[src/rtl/rotary_quad_decoder.sv]
// Rotary encoder quadrature decoder: synchronize, debounce, and decode detents into event pulses.
// Optional detent position counter enabled by defining ROTARY_POSITION_EN.
module rotary_quad_decoder #(
    parameter int unsigned FILTER_CYCLES = 4
) (
    input  logic       clk,
    input  logic       reset,
    input  logic       rotary_a,
    input  logic       rotary_b,
    output logic       rotary_event,
    output logic       rotary_left,
    output logic       rotary_error,
    output logic [7:0] position
);

    typedef enum logic {
        StLoad,
        StTrack
    } state_t;

    localparam logic [3:0]        CntMax = 4'(FILTER_CYCLES - 1);
    localparam logic signed [3:0] AccMax = 4'sd4;
    localparam logic signed [3:0] AccMin = -4'sd4;

    state_t            r_state;
    state_t            w_state_next;
    logic        [1:0] r_sync_a;
    logic        [1:0] r_sync_b;
    logic        [1:0] r_fill;
    logic              r_filt_a;
    logic              r_filt_b;
    logic        [3:0] r_cnt_a;
    logic        [3:0] r_cnt_b;
    logic        [1:0] r_q_prev;
    logic signed [3:0] r_acc;
    logic              r_event;
    logic              r_error;
    logic              r_left;

    logic              w_sa;
    logic              w_sb;
    logic              w_copy;
    logic              w_filt_a_d;
    logic              w_filt_b_d;
    logic        [3:0] w_cnt_a_d;
    logic        [3:0] w_cnt_b_d;
    logic        [1:0] w_q;
    logic        [1:0] w_q_prev_d;
    logic        [1:0] w_q_succ;
    logic              w_right;
    logic signed [3:0] w_acc_step;
    logic signed [3:0] w_acc_d;
    logic              w_event_d;
    logic              w_error_d;
    logic              w_left_d;

    assign w_sa = r_sync_a[1];
    assign w_sb = r_sync_b[1];
    assign w_q  = {r_filt_a, r_filt_b};

    // Filtered bits follow the synchronizers directly in LOAD and while the
    // synchronizers are still flushing their reset value, so the encoder's
    // resting position after reset is adopted without a spurious transition.
    always_comb begin
        w_state_next = r_state;
        w_copy       = 1'b0;
        unique case (r_state)
            StLoad: begin
                w_state_next = StTrack;
                w_copy       = 1'b1;
            end
            StTrack: begin
                w_state_next = StTrack;
                w_copy       = (r_fill != 2'd3);
            end
        endcase
    end

    always_comb begin
        w_filt_a_d = r_filt_a;
        w_filt_b_d = r_filt_b;
        w_cnt_a_d  = '0;
        w_cnt_b_d  = '0;
        if (w_copy) begin
            w_filt_a_d = w_sa;
            w_filt_b_d = w_sb;
        end else begin
            if (w_sa != r_filt_a) begin
                if (r_cnt_a == CntMax) w_filt_a_d = w_sa;
                else                   w_cnt_a_d  = r_cnt_a + 4'd1;
            end
            if (w_sb != r_filt_b) begin
                if (r_cnt_b == CntMax) w_filt_b_d = w_sb;
                else                   w_cnt_b_d  = r_cnt_b + 4'd1;
            end
        end
    end

    // Right-hand successor in the Gray sequence 00 -> 01 -> 11 -> 10 -> 00.
    always_comb begin
        w_q_succ = 2'b00;
        unique case (r_q_prev)
            2'b00: w_q_succ = 2'b01;
            2'b01: w_q_succ = 2'b11;
            2'b11: w_q_succ = 2'b10;
            2'b10: w_q_succ = 2'b00;
        endcase
    end

    assign w_right = (w_q == w_q_succ);

    always_comb begin
        w_acc_step = r_acc;
        if (w_right) w_acc_step = (r_acc == AccMax) ? AccMax : r_acc + 4'sd1;
        else         w_acc_step = (r_acc == AccMin) ? AccMin : r_acc - 4'sd1;
    end

    always_comb begin
        w_acc_d    = r_acc;
        w_event_d  = 1'b0;
        w_error_d  = 1'b0;
        w_left_d   = r_left;
        w_q_prev_d = w_copy ? {w_sa, w_sb} : w_q;
        if (!w_copy && (w_q != r_q_prev)) begin
            if (&(w_q ^ r_q_prev)) begin
                w_error_d = 1'b1;
                w_acc_d   = '0;
            end else if (w_q == 2'b00) begin
                w_acc_d = '0;
                if (w_acc_step == AccMax) begin
                    w_event_d = 1'b1;
                    w_left_d  = 1'b0;
                end else if (w_acc_step == AccMin) begin
                    w_event_d = 1'b1;
                    w_left_d  = 1'b1;
                end
            end else begin
                w_acc_d = w_acc_step;
            end
        end
    end

    always_ff @(posedge clk or negedge reset) begin
        if (!reset) begin
            r_state  <= StLoad;
            r_sync_a <= '0;
            r_sync_b <= '0;
            r_fill   <= '0;
            r_filt_a <= 1'b0;
            r_filt_b <= 1'b0;
            r_cnt_a  <= '0;
            r_cnt_b  <= '0;
            r_q_prev <= '0;
            r_acc    <= '0;
            r_event  <= 1'b0;
            r_error  <= 1'b0;
            r_left   <= 1'b0;
        end else begin
            r_state  <= w_state_next;
            r_sync_a <= {r_sync_a[0], rotary_a};
            r_sync_b <= {r_sync_b[0], rotary_b};
            if (r_fill != 2'd3) r_fill <= r_fill + 2'd1;
            r_filt_a <= w_filt_a_d;
            r_filt_b <= w_filt_b_d;
            r_cnt_a  <= w_cnt_a_d;
            r_cnt_b  <= w_cnt_b_d;
            r_q_prev <= w_q_prev_d;
            r_acc    <= w_acc_d;
            r_event  <= w_event_d;
            r_error  <= w_error_d;
            r_left   <= w_left_d;
        end
    end

    assign rotary_event = r_event;
    assign rotary_error = r_error;
    assign rotary_left  = r_left;

`ifdef ROTARY_POSITION_EN
    logic [7:0] r_pos;

    always_ff @(posedge clk or negedge reset) begin
        if (!reset) begin
            r_pos <= 8'h00;
        end else if (w_event_d) begin
            r_pos <= w_left_d ? r_pos - 8'd1 : r_pos + 8'd1;
        end
    end

    assign position = r_pos;
`else
    assign position = 8'h00;
`endif

endmodule

[config.mk]
export PLATFORM = asap7
export DESIGN_NAME = rotary_quad_decoder
export DESIGN_NICKNAME = d
export VERILOG_FILES = /design/src/rtl/rotary_quad_decoder.sv
export SDC_FILE = /design/constraint.sdc
export NUM_CORES = 1
export LEC_CHECK = 0
export ABC_AREA = 1
export BUFFER_PORTS_ARGS = -buffer_cell BUFx3_ASAP7_75t_R
export CAP_MARGIN = 5
export CORE_AREA = 1 1 7.7 7.9
export CORNER = TC
export DETAILED_ROUTE_END_ITERATION = 16
export DIE_AREA = 0 0 8.7 8.9
export PLACE_DENSITY = 0.85
export SLEW_MARGIN = 20
export SYNTH_ARGS = -nofsm -noshare
export SYNTH_HDL_FRONTEND = slang
export SYNTH_SLANG_ARGS = --single-unit
[constraint.sdc]
# times in ps, capacitances in fF
create_clock -name clk -period 240 [get_ports clk]
set_input_delay 36 -clock clk [delete_from_list [all_inputs] [get_ports clk]]
set_output_delay 36 -clock clk [all_outputs]
set_load 0.5 [all_outputs]
[asap7_excerpts/config.mk]
# Some lines of asap7/config.mk
# The design's config.mk overrides what is set with ?=.
export DONT_USE_CELLS          = *x1p*_ASAP7* *xp*_ASAP7*
export DONT_USE_CELLS          += SDF* ICG*
export PLACE_DENSITY ?= 0.60
export MIN_ROUTING_LAYER       ?= M2
export MIN_CLK_ROUTING_LAYER   ?= M4
export MAX_ROUTING_LAYER       ?= M7
[asap7_excerpts/tech.lef]
# Some lines of asap7/lef/asap7_tech_1x_201209.lef
LAYER M2
  TYPE ROUTING ;
  DIRECTION HORIZONTAL ;
  WIDTH 0.018 ;
  PITCH 0.045 0.036 ;
END M2
LAYER M3
  TYPE ROUTING ;
  DIRECTION VERTICAL ;
  PITCH 0.036 ;
  WIDTH 0.018 ;
END M3
LAYER M4
  TYPE ROUTING ;
  DIRECTION HORIZONTAL ;
  PITCH 0.048 ;
  WIDTH 0.024 ;
END M4
LAYER M5
  TYPE ROUTING ;
  DIRECTION VERTICAL ;
  PITCH 0.048 ;
  WIDTH 0.024 ;
END M5
LAYER M6
  TYPE ROUTING ;
  DIRECTION HORIZONTAL ;
  PITCH 0.064 ;
  WIDTH 0.032 ;
END M6
LAYER M7
  TYPE ROUTING ;
  DIRECTION VERTICAL ;
  PITCH 0.064 ;
  WIDTH 0.032 ;
  TYPE ROUTING ;
  DIRECTION VERTICAL ;
END M7
# Some lines of asap7/lef/asap7sc7p5t_28_R_1x_220121a.lef
SITE asap7sc7p5t
  CLASS CORE ;
  SIZE 0.054 BY 0.270 ;
END asap7sc7p5t
[asap7_excerpts/setRC.tcl]
# Some lines of asap7/setRC.tcl
# Resistance in kohm and capacitance in fF, per um of wire. Final timing uses extracted values instead.
set_layer_rc -layer M2 -resistance 4.62311E-02 -capacitance 1.84542E-01
set_layer_rc -layer M3 -resistance 3.63251E-02 -capacitance 1.53955E-01
set_layer_rc -layer M4 -resistance 2.03083E-02 -capacitance 1.89434E-01
set_layer_rc -layer M5 -resistance 1.93005E-02 -capacitance 1.71593E-01
set_layer_rc -layer M6 -resistance 1.18619E-02 -capacitance 1.76146E-01
set_layer_rc -layer M7 -resistance 1.25311E-02 -capacitance 1.47030E-01
set_wire_rc -signal -resistance 3.23151E-02 -capacitance 1.73323E-01
set_wire_rc -clock -resistance 5.13971E-02 -capacitance 1.44549E-01
[asap7_excerpts/cells.lib]
/* Parts of the Liberty data used for synthesis and timing (excerpt, values as in the source).
   Cells: for some kinds of gate, the type with the most total area after synthesis (run 1). It also
   covers part of the worst setup path after layout (run 1). Some of that path's arcs have their
   delay table, with only the index points near the path's slews and loads. Of an arc's conditions,
   only those that set its delay on the path are kept. The other tables are samples, cut to their
   first index points. All files have the units and conditions of the first. Everything else is left
   out. */
/* asap7/lib/NLDM/asap7sc7p5t_INVBUF_RVT_TT_nldm_220122.lib.gz */
library (asap7sc7p5t_INVBUF_RVT_TT_nldm_211120) {
  delay_model : table_lookup;
  capacitive_load_unit (1,ff);
  leakage_power_unit : "1pW";
  time_unit : "1ps";
  voltage_unit : "1V";
  nom_temperature : 25;
  nom_voltage : 0.7;
  operating_conditions (PVT_0P7V_25C) {
    process : 1;
    temperature : 25;
    voltage : 0.7;
  }
  lu_table_template (delay_template_7x7_x1) {
    variable_1 : input_net_transition;
    variable_2 : total_output_net_capacitance;
  }
  cell (BUFx3_ASAP7_75t_R) {
    area : 0.08748;
    pin (Y) {
      direction : output;
      function : "A";
      timing () {
        related_pin : "A";
        timing_sense : positive_unate;
        timing_type : combinational;
        cell_fall (delay_template_7x7_x1) {
          index_1 ("20, 40, 80");
          index_2 ("1.44, 2.88");
          values ( \
            "22.0225, 24.2364", \
            "28.2286, 30.5576", \
            "36.802, 39.3076" \
          );
        }
      }
    }
    pin (A) {
      direction : input;
      capacitance : 0.62959;
    }
  }
}
/* asap7/lib/NLDM/asap7sc7p5t_SEQ_RVT_TT_nldm_220123.lib */
library (asap7sc7p5t_SEQ_RVT_TT_nldm_220123) {
  lu_table_template (delay_template_7x7) {
    variable_1 : input_net_transition;
    variable_2 : total_output_net_capacitance;
  }
  power_lut_template (passive_power_template_7x1) {
    variable_1 : input_transition_time;
  }
  cell (DFFASRHQNx1_ASAP7_75t_R) {
    area : 0.37908;
    leakage_power () {
      value : 288.555;
    }
    pin (QN) {
      direction : output;
      function : "IQN";
      timing () {
        related_pin : "CLK";
        timing_sense : non_unate;
        timing_type : rising_edge;
        cell_fall (delay_template_7x7) {
          index_1 ("20, 40, 80");
          index_2 ("0.72, 1.44, 2.88, 5.76");
          values ( \
            "57.3852, 63.2169, 72.3062, 85.7377", \
            "63.0432, 68.8819, 77.9739, 91.4094", \
            "71.2421, 77.1001, 86.1947, 99.6339" \
          );
        }
      }
    }
    pin (CLK) {
      direction : input;
      capacitance : 0.462899;
      internal_power () {
        when : "(!D * !RESETN * !SETN * !QN)";
        rise_power (passive_power_template_7x1) {
          index_1 ("5, 10");
          values ( \
            "0.267014, 0.264108" \
          );
        }
      }
    }
    pin (D) {
      direction : input;
      capacitance : 0.561679;
    }
    pin (RESETN) {
      direction : input;
      capacitance : 0.73979;
    }
    pin (SETN) {
      direction : input;
      capacitance : 1.07945;
    }
    ff (IQN,IQNN) {
      clear : "!SETN";
      clocked_on : "CLK";
      next_state : "!D";
      preset : "!RESETN";
    }
  }
}
/* asap7/lib/NLDM/asap7sc7p5t_SIMPLE_RVT_TT_nldm_211120.lib.gz */
library (asap7sc7p5t_SIMPLE_RVT_TT_nldm_211120) {
  lu_table_template (delay_template_7x7_x1) {
    variable_1 : input_net_transition;
    variable_2 : total_output_net_capacitance;
  }
  cell (NAND2x1_ASAP7_75t_R) {
    area : 0.08748;
    leakage_power () {
      value : 91.2355;
    }
    pin (Y) {
      direction : output;
      function : "(!A) + (!B)";
      timing () {
        related_pin : "A";
        timing_sense : negative_unate;
        timing_type : combinational;
        cell_fall (delay_template_7x7_x1) {
          index_1 ("10, 20, 40");
          index_2 ("0.72, 1.44");
          values ( \
            "8.81233, 10.9406", \
            "10.6367, 13.1409", \
            "13.2224, 16.3091" \
          );
        }
      }
    }
    pin (A) {
      direction : input;
      capacitance : 0.990183;
    }
    pin (B) {
      direction : input;
      capacitance : 0.990331;
    }
  }
  cell (NAND3x1_ASAP7_75t_R) {
    area : 0.16038;
    pin (Y) {
      direction : output;
      function : "(!A) + (!B) + (!C)";
      timing () {
        related_pin : "B";
        timing_sense : negative_unate;
        timing_type : combinational;
        cell_rise (delay_template_7x7_x1) {
          index_1 ("5, 10");
          index_2 ("0.72, 1.44");
          values ( \
            "12.3234, 15.3164", \
            "13.9522, 16.9927" \
          );
        }
      }
    }
    pin (A) {
      direction : input;
      capacitance : 1.29358;
    }
    pin (B) {
      direction : input;
      capacitance : 1.26033;
    }
    pin (C) {
      direction : input;
      capacitance : 1.208;
    }
  }
  cell (NOR2x1_ASAP7_75t_R) {
    area : 0.08748;
    leakage_power () {
      value : 82.0628;
    }
    pin (Y) {
      direction : output;
      function : "(!A * !B)";
    }
    pin (A) {
      direction : input;
      capacitance : 1.00136;
    }
    pin (B) {
      direction : input;
      capacitance : 1.01718;
    }
  }
  cell (XOR2x1_ASAP7_75t_R) {
    area : 0.17496;
    pin (Y) {
      direction : output;
      function : "(A * !B) + (!A * B)";
      timing () {
        related_pin : "B";
        timing_sense : positive_unate;
        timing_type : combinational;
        when : "!A";
        cell_fall (delay_template_7x7_x1) {
          index_1 ("10, 20, 40");
          index_2 ("1.44, 2.88, 5.76");
          values ( \
            "25.4951, 28.8014, 34.4746", \
            "28.7041, 32.0501, 37.5974", \
            "34.7046, 37.9781, 43.6017" \
          );
        }
      }
    }
    pin (A) {
      direction : input;
      capacitance : 1.519;
    }
    pin (B) {
      direction : input;
      capacitance : 1.52258;
    }
  }
}
### Word level (Yosys, flattened, before mapping)

Cells that the tools add are included.
W data, S select, Z words.

| storage, ports and cells | value |
|---|---|
| output and inout port bits | 11 |
| input bits | 4 |
| bits in registers | 26 |
| word-level logic and storage cells | 77 |

| operators by class | value |
|---|---|
| equality and inequality tests | 14 |
| mux-type cells | 29 |
| $add $sub $neg | 5 |
| bitwise gates (word level) | 3 |
| reductions and logical operators | 13 |

Operators by type and width:

| cell | number |
|---|---|
| $mux W4 | 11 |
| $mux W1 | 15 |
| $reduce_bool A2 Y1 | 5 |
| $add A4 B1 Y4 const B | 2 |
| $eq A4 B2 Y1 const B | 2 |
| $eq A4 B3 Y1 const B | 2 |
| $eq A4 B4 Y1 const B | 2 |
| $pmux W2 S4 | 1 |
| $reduce_and A2 Y1 | 3 |
| $add A4 B2 Y4 const B | 1 |
| $eq A2 B2 Y1 const B | 2 |
| $logic_not A2 Y1 | 2 |
| $reduce_and A4 Y1 | 1 |
| $sub A4 B2 Y4 const B | 1 |
| $add A2 B1 Y2 const B | 1 |
| $eq A2 B1 Y1 const B | 1 |
| $eq A2 B2 Y1 | 1 |
| $mux W2 | 1 |
| $ne A1 B1 Y1 | 2 |
| $ne A2 B2 Y1 | 1 |
| $ne A2 B2 Y1 const B | 1 |
| $not A1 Y1 | 2 |
| $pmux W1 S2 | 1 |
| $xor A2 B2 Y2 | 1 |
| other kinds (2) | 2 |

### Logic depth before layout (Yosys ltp)

Gate-level depths: netlist (run 1).

| logic depth | value |
|---|---|
| word-level depth | 10 |
| mapped depth | 10 |
| mapped depth without buffers | 9 |

### Worst setup path before layout (run 1)

OpenSTA, ideal clock, no wires.

| timing path | value |
|---|---|
| kind | flip-flop to flip-flop |
| from | register r_q_prev[1] |
| to | register r_left, in the netlist rotary_left |
| period minus slack after synthesis | 254.1 ps |
| path buffers | 0 |
| slack | -14.1 ps |
| cell stages (with the launch flop) | 9 |
| arrival time | 232.8 ps |
| library setup time | 21.4 ps |
| data required time | 218.6 ps |
| path through | DFFASRHQNx1 XOR2x1 NAND2x2 OAI21x1 NOR2x2 INVx4 NAND2x2 OAI21x1 NAND2x2 |

| between the ends | value |
|---|---|
| cells in the longest elaborated chain, start to end | 7 |
| elaborated cells on any way between the ends | 17 |
| those cells by class | eq/ne: 7; mux: 3; bitwise: 2; reduce/logical: 5 |

Ends and longest elaborated chain:

| what | RTL line | source |
|---|---|---|
| from (decl) | 34 | `logic [1:0] r_q_prev;` |
| from (signal assigned) | 167 | `r_q_prev <= w_q_prev_d;` |
| $eq A2 B2 Y1 (tied with other cells) | 102 | `unique case (r_q_prev)` |
| $pmux W2 S4 | 102 |  |
| $eq A2 B2 Y1 | 110 | `assign w_right = (w_q == w_q_succ);` |
| $mux W4 | 114 | `if (w_right) w_acc_step = (r_acc == AccMax) ? AccMax : r_acc + 4'sd1;` |
| $eq A4 B4 Y1 / $eq A4 B3 Y1 (equally long branches) | 130, 133 |  |
| $reduce_bool A2 Y1 (no line) | -- |  |
| $reduce_and A4 Y1 (no line) | -- |  |
| to (signal assigned) | 171 | `r_left <= w_left_d;` |
| to (decl) | 38 | `logic r_left;` |

Several ways; a longest one is shown, not always the timed one.
A chain may end at the register's enable or synchronous reset.

### Worst setup path after layout (run 1)

Same ends and word-level chain as after synthesis.

### Cells and area after synthesis (run 1), for the excerpt's cell types

Cells by type:

| library cell | number | total area (um2) |
|---|---|---|
| DFFASRHQNx1 | 26 | 9.856 |
| NOR2x1 | 13 | 1.137 |
| NAND2x1 | 11 | 0.962 |
| NAND3x1 | 2 | 0.321 |
| XOR2x1 | 1 | 0.175 |
| BUFx3 | 1 | 0.087 |
| types not in the excerpt (25) | 103 | 10.221 |
| total | 157 | 22.759 |

### Cell delays on the worst setup path of the routed design (run 1)

With extracted wires. A load is pins plus wire; the timer also models wire resistance, so a delay can differ from the table's value at that load.

| launch | value |
|---|---|
| kind | flip-flop to flip-flop |
| launch clock arrival | 49.0 ps |

Arcs:

| library cell | pins | transitions | wire delay to the input (ps) | input transition (ps) | load capacitance (fF) | arc delay (ps) |
|---|---|---|---|---|---|---|
| DFFASRHQNx1 | CLK->QN | rise->fall | 0.0 | 40.9 | 2.19 | 73.7 |
| XOR2x1 | B->Y | fall->fall | 0.1 | 33.8 | 4.50 | 38.9 |
| BUFx3 | A->Y | fall->fall | 0.9 | 38.1 | 1.33 | 27.4 |
| NAND3x1 | B->Y | fall->rise | 0.1 | 8.8 | 1.17 | 15.4 |
| NAND2x1 | A->Y | rise->fall | 0.1 | 22.5 | 0.96 | 11.8 |
| XOR2x2 | A->Y | fall->rise | 0.1 | 12.0 | 2.27 | 36.6 |
| NAND3x1 | C->Y | rise->fall | 0.2 | 16.6 | 1.98 | 15.0 |
| NAND2x2 | A->Y | fall->rise | 0.3 | 19.3 | 0.69 | 13.8 |

| at the end point | value |
|---|---|
| arrival time | 283.4 ps |
| data required time | 275.1 ps |
| slack | -8.3 ps |

==> impl_metrics.py, run 1 <==
metrics = {
    "run_status": {
        "status": "finished, violations left",
        "violations": "setup timing",
    },
    "place": {
        "dpl.hpwl_um": 250,
        "gp_congestion": 0.497,
        "dp.cells": 256,
        "port_buffers": 6,
        "place_area_um2": 27.1,
    },
    "floorplanning": {
        "rows": 25,
        "start_util": 0.508,
        "ios": 15,
        "die_h_um": 8.90,
        "die_w_um": 8.70,
        "core-area_um2": 44.8,
        "dieArea_um2": 77.4,
    },
    "global_routing": {
        "grt_max_degree": 27,
        "use_m4": 0.0143,
        "gr-max-usage-layer": "M3",
        "m3_usage": 0.117,
        "grt_overflow": 0,
        "grt_pass1_vias": 1315,
        "grt_use_total": 0.0529,
        "grt_pass1_wl_um": 527,
        "m2_usage": 0.107,
    },
    "cts": {
        "cts.path.max_buffers": 2,
        "numCtsBuffers": 3,
        "cts_tree": "built",
        "clk_transition_reported_paths_ps": 43,
        "clk_latency_ps": 50,
        "h-tree-depth": 1,
        "cts-root-buf": "BUFx2",
        "cts_sinks": 26,
    },
    "detailed_routing": {
        "via_count": 1385,
        "drt_pre_antenna_iters": 2,
        "drt_iter0_drc": 2,
        "drcViolationCount": 0,
        "wl_um": 310,
        "viasPerCell": 5.07,
        "wl_per_cell_um": 1.14,
        "antenna_left": 0,
    },
    "timing": {
        "timing.setup.tns_ps": -12.5,
        "final-hold-violation-count": 0,
        "fin_skew_ps": 5.28,
        "clock.fmax_mhz": 4030,
        "maxSlewHeadroom": 0.760,
        "setup_violations": 3,
        "rsz0062_at_grt": "yes",
        "worst_slew_pin_slew_ps": 77.0,
        "min_period_ps": 248,
        "final.setup.worst_slack_ps": -8.28,
        "maxSlewViolCount": 0,
        "fin_hold_ws_ps": 10.8,
        "min_period_over_period": 1.03,
    },
    "logic_synthesis": {
        "synthFlopType": "DFFASRHQNx1",
        "synth.distinct_cells": 31,
        "avgSynthCellArea_um2": 0.145,
        "yosysSeqAreaShare": 0.433,
        "synth_area_leader_cell": "DFFASRHQNx1",
        "synth_top_cells_by_area": "DFFASRHQNx1 (43%), NOR2x1 (5.0%), NAND2x1 (4.2%)",
        "yosys_warnings": 1,
        "async_flop_share": 1.00,
        "synth_area_um2": 22.8,
        "synth_seq_cells": 26,
        "synthCells": 157,
        "synth_top_area_frac": 0.433,
    },
    "job": {
        "maxCapViolCount": 0,
    },
    "power_and_ir_drop": {
        "ir_drop_mv": 3.28,
        "p_per_area_nw_per_um2": 16000,
        "leakage_nw": 19.4,
    },
    "finish": {
        "fin_area_um2": 28.6,
        "post-route-util": 0.637,
        "syn_to_final_growth_pct": 25.6,
        "final_cell_mix": "BUFx3 (33), TIEHIx1 (27), DFFASRHQNx1 (26), INVx1 (18), NOR2x1 (13)",
        "diodes": 0,
        "drive_above_1_share": 0.363,
        "final_common_cell": "BUFx3",
        "instances_no_fill": 273,
        "layout.nets": 228,
    },
    "setup_path": {
        "critPathMaxFanout": 4,
        "cp.required_ps": 275,
        "cp-start-kind": "register",
        "criticalPathCategory": "reg2reg",
        "cp-startpoint": "r_q_prev[1]$_DFF_PN0_",
        "reg2reg_from": "r_q_prev[1]$_DFF_PN0_",
        "worstPathArrival_ps": 283,
        "endpoint_kind": "register",
    },
    "min_path": {
        "hold_class": "in2reg",
        "min-delay-start": "rotary_b",
    },
}
[per-layer routing]
layer | up-vias | wire length [um]
M7 | - | 0
M5 | 0 | 10
M3 | 60 | 166
M4 | 11 | 22
M1 | 578 | -
M6 | 0 | 0
M2 | 736 | 111
[Yosys cell counts, drive strengths merged (2+ instances only)]
cell type  count
OAI22          3
NAND2         15
OA211          2
DFFASRHQN     26
BUF           13
XNOR2          5
NAND3          2
OA21           5
INV           22
XOR2           7
AND2           8
NOR2          14
NOR3           3
AOI21          6
OAI21          6
AO21           5
AND3          10
[per-stage QoR]
stage	total power [mW]	setup WS (ps)
final	0.458	-8.28
after global routing	0.475	-17.8
after CTS	0.458	-11.5
after detailed placement	0.386	-11.2
after global placement	0.384	-6.99
after floorplan	0.327	-13.1
[worst paths after layout]
kind	endpoint	slack, ps	depth (start not counted)
worst max-delay path	rotary_left$_DFFE_PN0P_	-8	7
worst min-delay path	r_sync_b[0]$_DFF_PN0_	11	3
worst max register to register	rotary_left$_DFFE_PN0P_	-8	7
worst min register to register	r_sync_b[1]$_DFF_PN0_	44	1
max in group asynchronous	r_cnt_a[1]$_DFF_PN0_	164	4
min in group asynchronous	rotary_error$_DFF_PN0_	17	3
[power by group]
part / internal, mW / switching, mW / total (mW) / leakage (nW)
combinational: 0.130 / 0.129 / 0.259 / 14.7
clock: 0.0270 / 0.0367 / 0.0637 / 0.443
sequential: 0.117 / 0.0174 / 0.134 / 4.31
[critical path: stages (launching register included)]
cell	delay (ps)
DFFASRHQNx1	74
XOR2x1	39
BUFx3	27
NAND3x1	15
NAND2x1	12
XOR2x2	37
NAND3x1	15
NAND2x2	14
[registers in the layout, indices dropped and copies added, names as in the netlist]
signal        flops
r_acc             4
r_cnt_a           4
r_cnt_b           4
r_fill            2
r_q_prev          2
r_sync_a          2
r_sync_b          2
r_filt_a          1
r_filt_b          1
r_state           1
rotary_error      1
rotary_event      1
rotary_left       1
[repair_timing]
item | 4_1_cts | 5_1_grt
hold buffers | 7 | 0
resized for setup | 2 | 0
pin swaps | 6 | 8
setup endpoints to repair | 6 | 6
endpoints found under the hold margin | 28 | 0
setup buffers | 3 | 3
[area by class of cell]
type                       count  area, um2
clock buffer                   4      0.394
timing repair buffer          42       3.69
multi-input combinational     94       10.6
fill                         231       16.3
tap                           50       1.46
tie                           35       1.53
sequential                    26       9.86
inverter                      22       1.05
[kinds of logic after synthesis]
kind of cell	Yosys count	share of synthesized area
buffers and inverters	35	0.0974
AOI/OAI and AO/OA	29	0.145
xor gates and xnor gates	12	0.0858
and+or+nand+nor	53	0.235
DFF	26	0.433
other	2	0.00384
Power figures use the tool's default switching activity.
==> inputs of run 2 (changes only) <==
--- a/config.mk
+++ b/config.mk
@@ -12,7 +12,7 @@
 export CORNER = TC
 export DETAILED_ROUTE_END_ITERATION = 16
 export DIE_AREA = 0 0 8.7 8.9
-export PLACE_DENSITY = 0.85
+export PLACE_DENSITY = 0.79
 export SLEW_MARGIN = 20
 export SYNTH_ARGS = -nofsm -noshare
 export SYNTH_HDL_FRONTEND = slang
==> run 2 against run 1 <==
The flow still finishes with violations (setup timing). Non-clock buffer count rose by 4. Maximum frequency fell by 2.2%. Clock power fell by 14%. Clock skew fell by 0.46 ps. Sequential power hardly changed. Via count rose by 5.1%. Worst hold slack lost 4.3 ps. Die area did not move. Sequential share of layout area fell by 0.61 points. Combinational power is 8.1% higher.
==> impl_metrics.py, run 2 (same netlist as run 1, synthesis figures left out) <==
metrics = {
    "detailed_routing": {
        "drcViolationCount": 0,
        "via_count": 1456,
        "drt_pre_antenna_iters": 3,
        "viasPerCell": 5.26,
        "antenna_left": 0,
        "wl_per_cell_um": 1.29,
        "wl_um": 356,
        "drt_iter0_drc": 15,
    },
    "floorplanning": {
        "start_util": 0.508,
        "die_w_um": 8.70,
        "dieArea_um2": 77.4,
        "ios": 15,
        "rows": 25,
        "core-area_um2": 44.8,
        "die_h_um": 8.90,
    },
    "setup_path": {
        "cp.required_ps": 276,
        "endpoint_kind": "register",
        "criticalPathCategory": "reg2reg",
        "cp-startpoint": "r_filt_a$_DFFE_PN0P_",
        "crit_end": "rotary_left$_DFFE_PN0P_",
        "worstPathArrival_ps": 290,
        "critPathMaxFanout": 6,
        "r2r_cells": 8,
        "cp-start-kind": "register",
        "timing.rr.end": "rotary_left$_DFFE_PN0P_",
        "ff2ff_setup_slack_ps": -14,
        "reg2reg_from": "r_filt_a$_DFFE_PN0P_",
    },
    "finish": {
        "reg_top3": "r_acc: 4 flops, r_cnt_a: 4 flops, r_cnt_b: 4 flops",
        "drive_above_1_share": 0.379,
        "diodes": 0,
        "final_cell_mix": "BUFx3 (35), TIEHIx1 (27), DFFASRHQNx1 (26), INVx1 (18), NOR2x1 (13)",
        "layout.nets": 232,
        "fin_area_um2": 29.1,
        "regArea_um2": 9.86,
        "num-fill-cells": 213,
        "syn_to_final_growth_pct": 27.8,
        "final_common_cell": "BUFx3",
        "multiInputGateArea_um2": 10.7,
    },
    "power_and_ir_drop": {
        "ir_drop_mv": 3.89,
        "seqPwrFrac": 0.280,
        "cell_internal_pwr_mw": 0.273,
        "combPwrFrac": 0.602,
        "leakage_nw": 20.2,
        "pwr-share-clk": 0.118,
        "switching_share": 0.413,
        "p_sw_mw": 0.193,
        "p_per_area_nw_per_um2": 16000,
        "finalPower_mw": 0.466,
    },
    "cts": {
        "cts_sinks": 26,
        "cts_tree": "built",
        "cts-root-buf": "BUFx2",
        "numCtsBuffers": 3,
        "cts.path.max_buffers": 2,
        "clk_transition_reported_paths_ps": 46,
        "clk_latency_ps": 52,
        "h-tree-depth": 1,
    },
    "place": {
        "dpl.hpwl_um": 282,
        "place_area_um2": 27.1,
        "port_buffers": 6,
        "post-place-ws_ps": -12.8,
        "gp_congestion": 0.504,
    },
    "timing": {
        "setup_violations": 5,
        "final.setup.worst_slack_ps": -13.8,
        "worst_slew_pin_slew_ps": 60.2,
        "min_period_ps": 254,
        "maxSlewViolCount": 0,
        "min_period_over_period": 1.06,
        "clock.fmax_mhz": 3940,
        "rsz0062_at_grt": "yes",
        "fin_hold_ws_ps": 6.48,
        "final-hold-violation-count": 0,
        "fin_skew_ps": 4.82,
        "maxSlewHeadroom": 0.812,
    },
    "global_routing": {
        "grt_overflow": 0,
        "grt_max_degree": 17,
        "grt_use_total": 0.0629,
        "grt_pass1_vias": 1533,
        "grt_pass1_wl_um": 627,
    },
    "run_status": {
        "status": "finished, violations left",
        "violations": "setup timing",
    },
    "job": {
        "maxCapViolCount": 0,
    },
    "min_path": {
        "hold_class": "in2async",
    },
}
run 2: cell types whose count changed in the layout (fill, tap and decap cells not counted), sizes merged:
cell / previous run / this run
BUF: 46 / 49
INV: 22 / 23
run 2: worst max-delay path, stage by stage (launching register included):
cell,delay [ps]
DFFASRHQNx1,75
BUFx3,32
XOR2x2,42
OAI21x1,14
NOR2x1,15
OAI21x1,14
NOR2x1,14
NAND3x1,15
NAND2x2,14
run 2: area by class of cell:
cell class                 instances  area share
timing repair buffer              46       0.143
multi-input combinational         94       0.368
clock inverter                     1     0.00251
sequential                        26       0.339
tie                               35      0.0526
tap                               50      0.0501
inverter                          22      0.0371
clock buffer                       3     0.00752
run 2: through the flow:
stage,utilization,setup TNS (ps),instances
floorplan,-,-14.0,190
global placement,0.605,-24.0,256
detailed placement,0.605,-46.9,256
CTS,0.638,-31.9,273
global route,0.649,-80.3,277
finish,0.649,-27.0,277
run 2: per-layer routing:
layer  wire (um)  global-route usage  share of wire  vias to the layer above
M7             0                   0              0                        -
M6             0                   0              0                        0
M5            13              0.0215          0.037                        0
M4            19              0.0137          0.053                       14
M3           209               0.153           0.59                       46
M2           115               0.113           0.32                      809
M1             -                   -              -                      587
run 2: how the worst min path moves through the flow:
stage,end,from,slack (ps)
3_3_place_gp,r_sync_a[0]$_DFF_PN0_,rotary_a,40
4_1_cts,r_state$_DFF_PN0_,reset,7
3_5_place_dp,r_sync_a[0]$_DFF_PN0_,rotary_a,40
2_1_floorplan,r_acc[0]$_DFFE_PN0P_,reset,15
5_1_grt,r_sync_b[0]$_DFF_PN0_,rotary_b,6
6_report,r_state$_DFF_PN0_,reset,6
run 2: repair_timing:
item	in CTS	in global routing
setup buffers	7	4
hold buffers	7	0
endpoints found under the hold margin	28	0
cloned	0	0
resized for setup	3	3
endpoints found under the setup margin	6	6
pin swaps	16	16
run 2: power by group through the flow:
stage	registers (mW)	logic, mW	clock network [mW]
after floorplan	0.129	0.197	0
after global routing	0.132	0.294	0.0581
after global placement	0.134	0.246	0
after CTS	0.131	0.267	0.0552
after detailed placement	0.135	0.251	0
final	0.131	0.280	0.0551
==> inputs of run 3 (changes only) <==
--- a/config.mk
+++ b/config.mk
@@ -13,6 +13,7 @@
 export DETAILED_ROUTE_END_ITERATION = 16
 export DIE_AREA = 0 0 8.7 8.9
 export PLACE_DENSITY = 0.79
+export RECOVER_POWER = 25
 export SLEW_MARGIN = 20
 export SYNTH_ARGS = -nofsm -noshare
 export SYNTH_HDL_FRONTEND = slang
==> run 3 against run 2 <==
Register-to-register slack is essentially flat. Clock skew unchanged. Critical endpoint unchanged. Critical path type unchanged. The run still ends with setup timing unresolved. Worst setup slack unchanged.
==> impl_metrics.py, run 3 (same netlist as run 1, synthesis figures left out) <==
metrics = {
    "finish": {
        "final_cell_mix": "BUFx3 (34), TIEHIx1 (27), DFFASRHQNx1 (26), INVx1 (18), NOR2x1 (13)",
        "final_common_cell": "BUFx3",
        "num-fill-cells": 214,
        "layout.nets": 232,
        "syn_to_final_growth_pct": 27.7,
        "regArea_um2": 9.86,
        "reg_top3": "r_acc: 4 flops, r_cnt_a: 4 flops, r_cnt_b: 4 flops",
        "multiInputGateArea_um2": 10.7,
        "diodes": 0,
        "fin_area_um2": 29.1,
        "drive_above_1_share": 0.379,
    },
    "min_path": {
        "hold_class": "in2reg",
        "min_to": "r_sync_b[0]$_DFF_PN0_",
        "hold_depth": 3,
        "min-delay-start": "rotary_b",
    },
    "floorplanning": {
        "die_h_um": 8.90,
        "ios": 15,
        "start_util": 0.508,
        "core-area_um2": 44.8,
        "die_w_um": 8.70,
        "dieArea_um2": 77.4,
        "rows": 25,
    },
    "power_and_ir_drop": {
        "ir_drop_mv": 3.89,
        "leakage_nw": 20.2,
        "p_per_area_nw_per_um2": 16000,
        "finalPower_mw": 0.466,
    },
    "setup_path": {
        "reg2reg_from": "r_filt_a$_DFFE_PN0P_",
        "cp.required_ps": 276,
        "critPathMaxFanout": 6,
        "endpoint_kind": "register",
        "ff2ff_setup_slack_ps": -14,
        "worstPathArrival_ps": 290,
        "r2r_cells": 8,
        "criticalPathCategory": "reg2reg",
        "timing.rr.end": "rotary_left$_DFFE_PN0P_",
        "cp-start-kind": "register",
    },
    "place": {
        "gp_congestion": 0.504,
        "port_buffers": 6,
        "place_area_um2": 27.1,
        "dpl.hpwl_um": 282,
        "post-place-ws_ps": -12.8,
    },
    "timing": {
        "timing.setup.tns_ps": -27.0,
        "rsz0062_at_grt": "yes",
        "final.setup.worst_slack_ps": -13.8,
        "clock.fmax_mhz": 3940,
        "setup_violations": 5,
        "final-hold-violation-count": 0,
        "fin_skew_ps": 4.82,
        "worst_slew_pin_slew_ps": 70.7,
        "min_period_ps": 254,
        "maxSlewHeadroom": 0.779,
        "maxSlewViolCount": 0,
        "min_period_over_period": 1.06,
    },
    "detailed_routing": {
        "via_count": 1454,
        "drt_iter0_drc": 15,
        "viasPerCell": 5.25,
        "antenna_left": 0,
        "wl_m3_um": 208,
        "wl_m4_um": 19,
        "wl_um": 356,
        "drt_pre_antenna_iters": 3,
        "drcViolationCount": 0,
        "wl_m2_um": 115,
        "wl_per_cell_um": 1.29,
    },
    "cts": {
        "clk_transition_reported_paths_ps": 46,
        "cts.path.max_buffers": 2,
        "cts-root-buf": "BUFx2",
        "clk_latency_ps": 52,
        "h-tree-depth": 1,
        "numCtsBuffers": 3,
        "cts_tree": "built",
        "cts_sinks": 26,
    },
    "global_routing": {
        "grt_use_total": 0.0629,
        "grt_max_degree": 17,
        "grt_overflow": 0,
        "grt_pass1_vias": 1533,
        "grt_pass1_wl_um": 627,
    },
    "job": {
        "maxCapViolCount": 0,
    },
    "run_status": {
        "violations": "setup timing",
        "status": "finished, violations left",
    },
}
## run 3: per-layer routing
layer,vias up,part of all wire,GRT usage
M1,587,-,-
M2,807,0.32,0.113
M3,46,0.58,0.153
M4,14,0.053,0.0137
M5,0,0.037,0.0215
M6,0,0,0
M7,-,0,0
## run 3: what timing repair did
item,CTS,global route
pin swaps,16,16
setup buffers,7,4
setup endpoints to repair,6,6
hold endpoints to repair,28,0
cloned,0,0
hold buffers,7,0
gates resized for setup,3,3
## run 3: final cells by class
cell class              instances  share of cell area
multi-input cells              94               0.369
tie cells                      35              0.0527
well taps                      50              0.0502
repair buffers                 46               0.142
inverters                      22              0.0371
flip-flops and latches         26               0.339
clock buffers                   3             0.00752
clock inverters                 1             0.00251
## run 3: worst max-delay path, stage by stage (launching register included)
cell         delay [ps]
DFFASRHQNx1          75
BUFx3                32
XOR2x2               42
OAI21x1              14
NOR2x1               15
OAI21x1              14
NOR2x1               14
NAND3x1              15
NAND2x2              14
## run 3: worst max path at each step
stage	start	to	slack (ps)	cells after the start
6_report	r_filt_a$_DFFE_PN0P_	rotary_left$_DFFE_PN0P_	-14	8
3_5_place_dp	r_filt_b$_DFFE_PN0P_	r_acc[2]$_DFFE_PN0P_	-13	7
3_3_place_gp	r_filt_b$_DFFE_PN0P_	r_acc[2]$_DFFE_PN0P_	-7	7
4_1_cts	r_acc[1]$_DFFE_PN0P_	rotary_left$_DFFE_PN0P_	-14	7
5_1_grt	r_filt_a$_DFFE_PN0P_	rotary_left$_DFFE_PN0P_	-24	8
2_1_floorplan	r_q_prev[1]$_DFF_PN0_	rotary_left$_DFFE_PN0P_	-13	9
## run 3: through the flow
step | hold slack, ps | cells | util
after detailed placement | 40.3 | 256 | 0.605
final | 8.11 | 277 | 0.648
after global placement | 40.2 | 256 | 0.605
after CTS | 6.95 | 273 | 0.638
after global routing | 5.71 | 277 | 0.648
after floorplan | 14.8 | 190 | -
## run 3: power by group
| part | switching, mW | leakage [nW] | internal [mW] |
|---|---|---|---|
| logic | 0.139 | 15.6 | 0.142 |
| registers | 0.0136 | 4.31 | 0.117 |
| clock network | 0.0403 | 0.281 | 0.0149 |
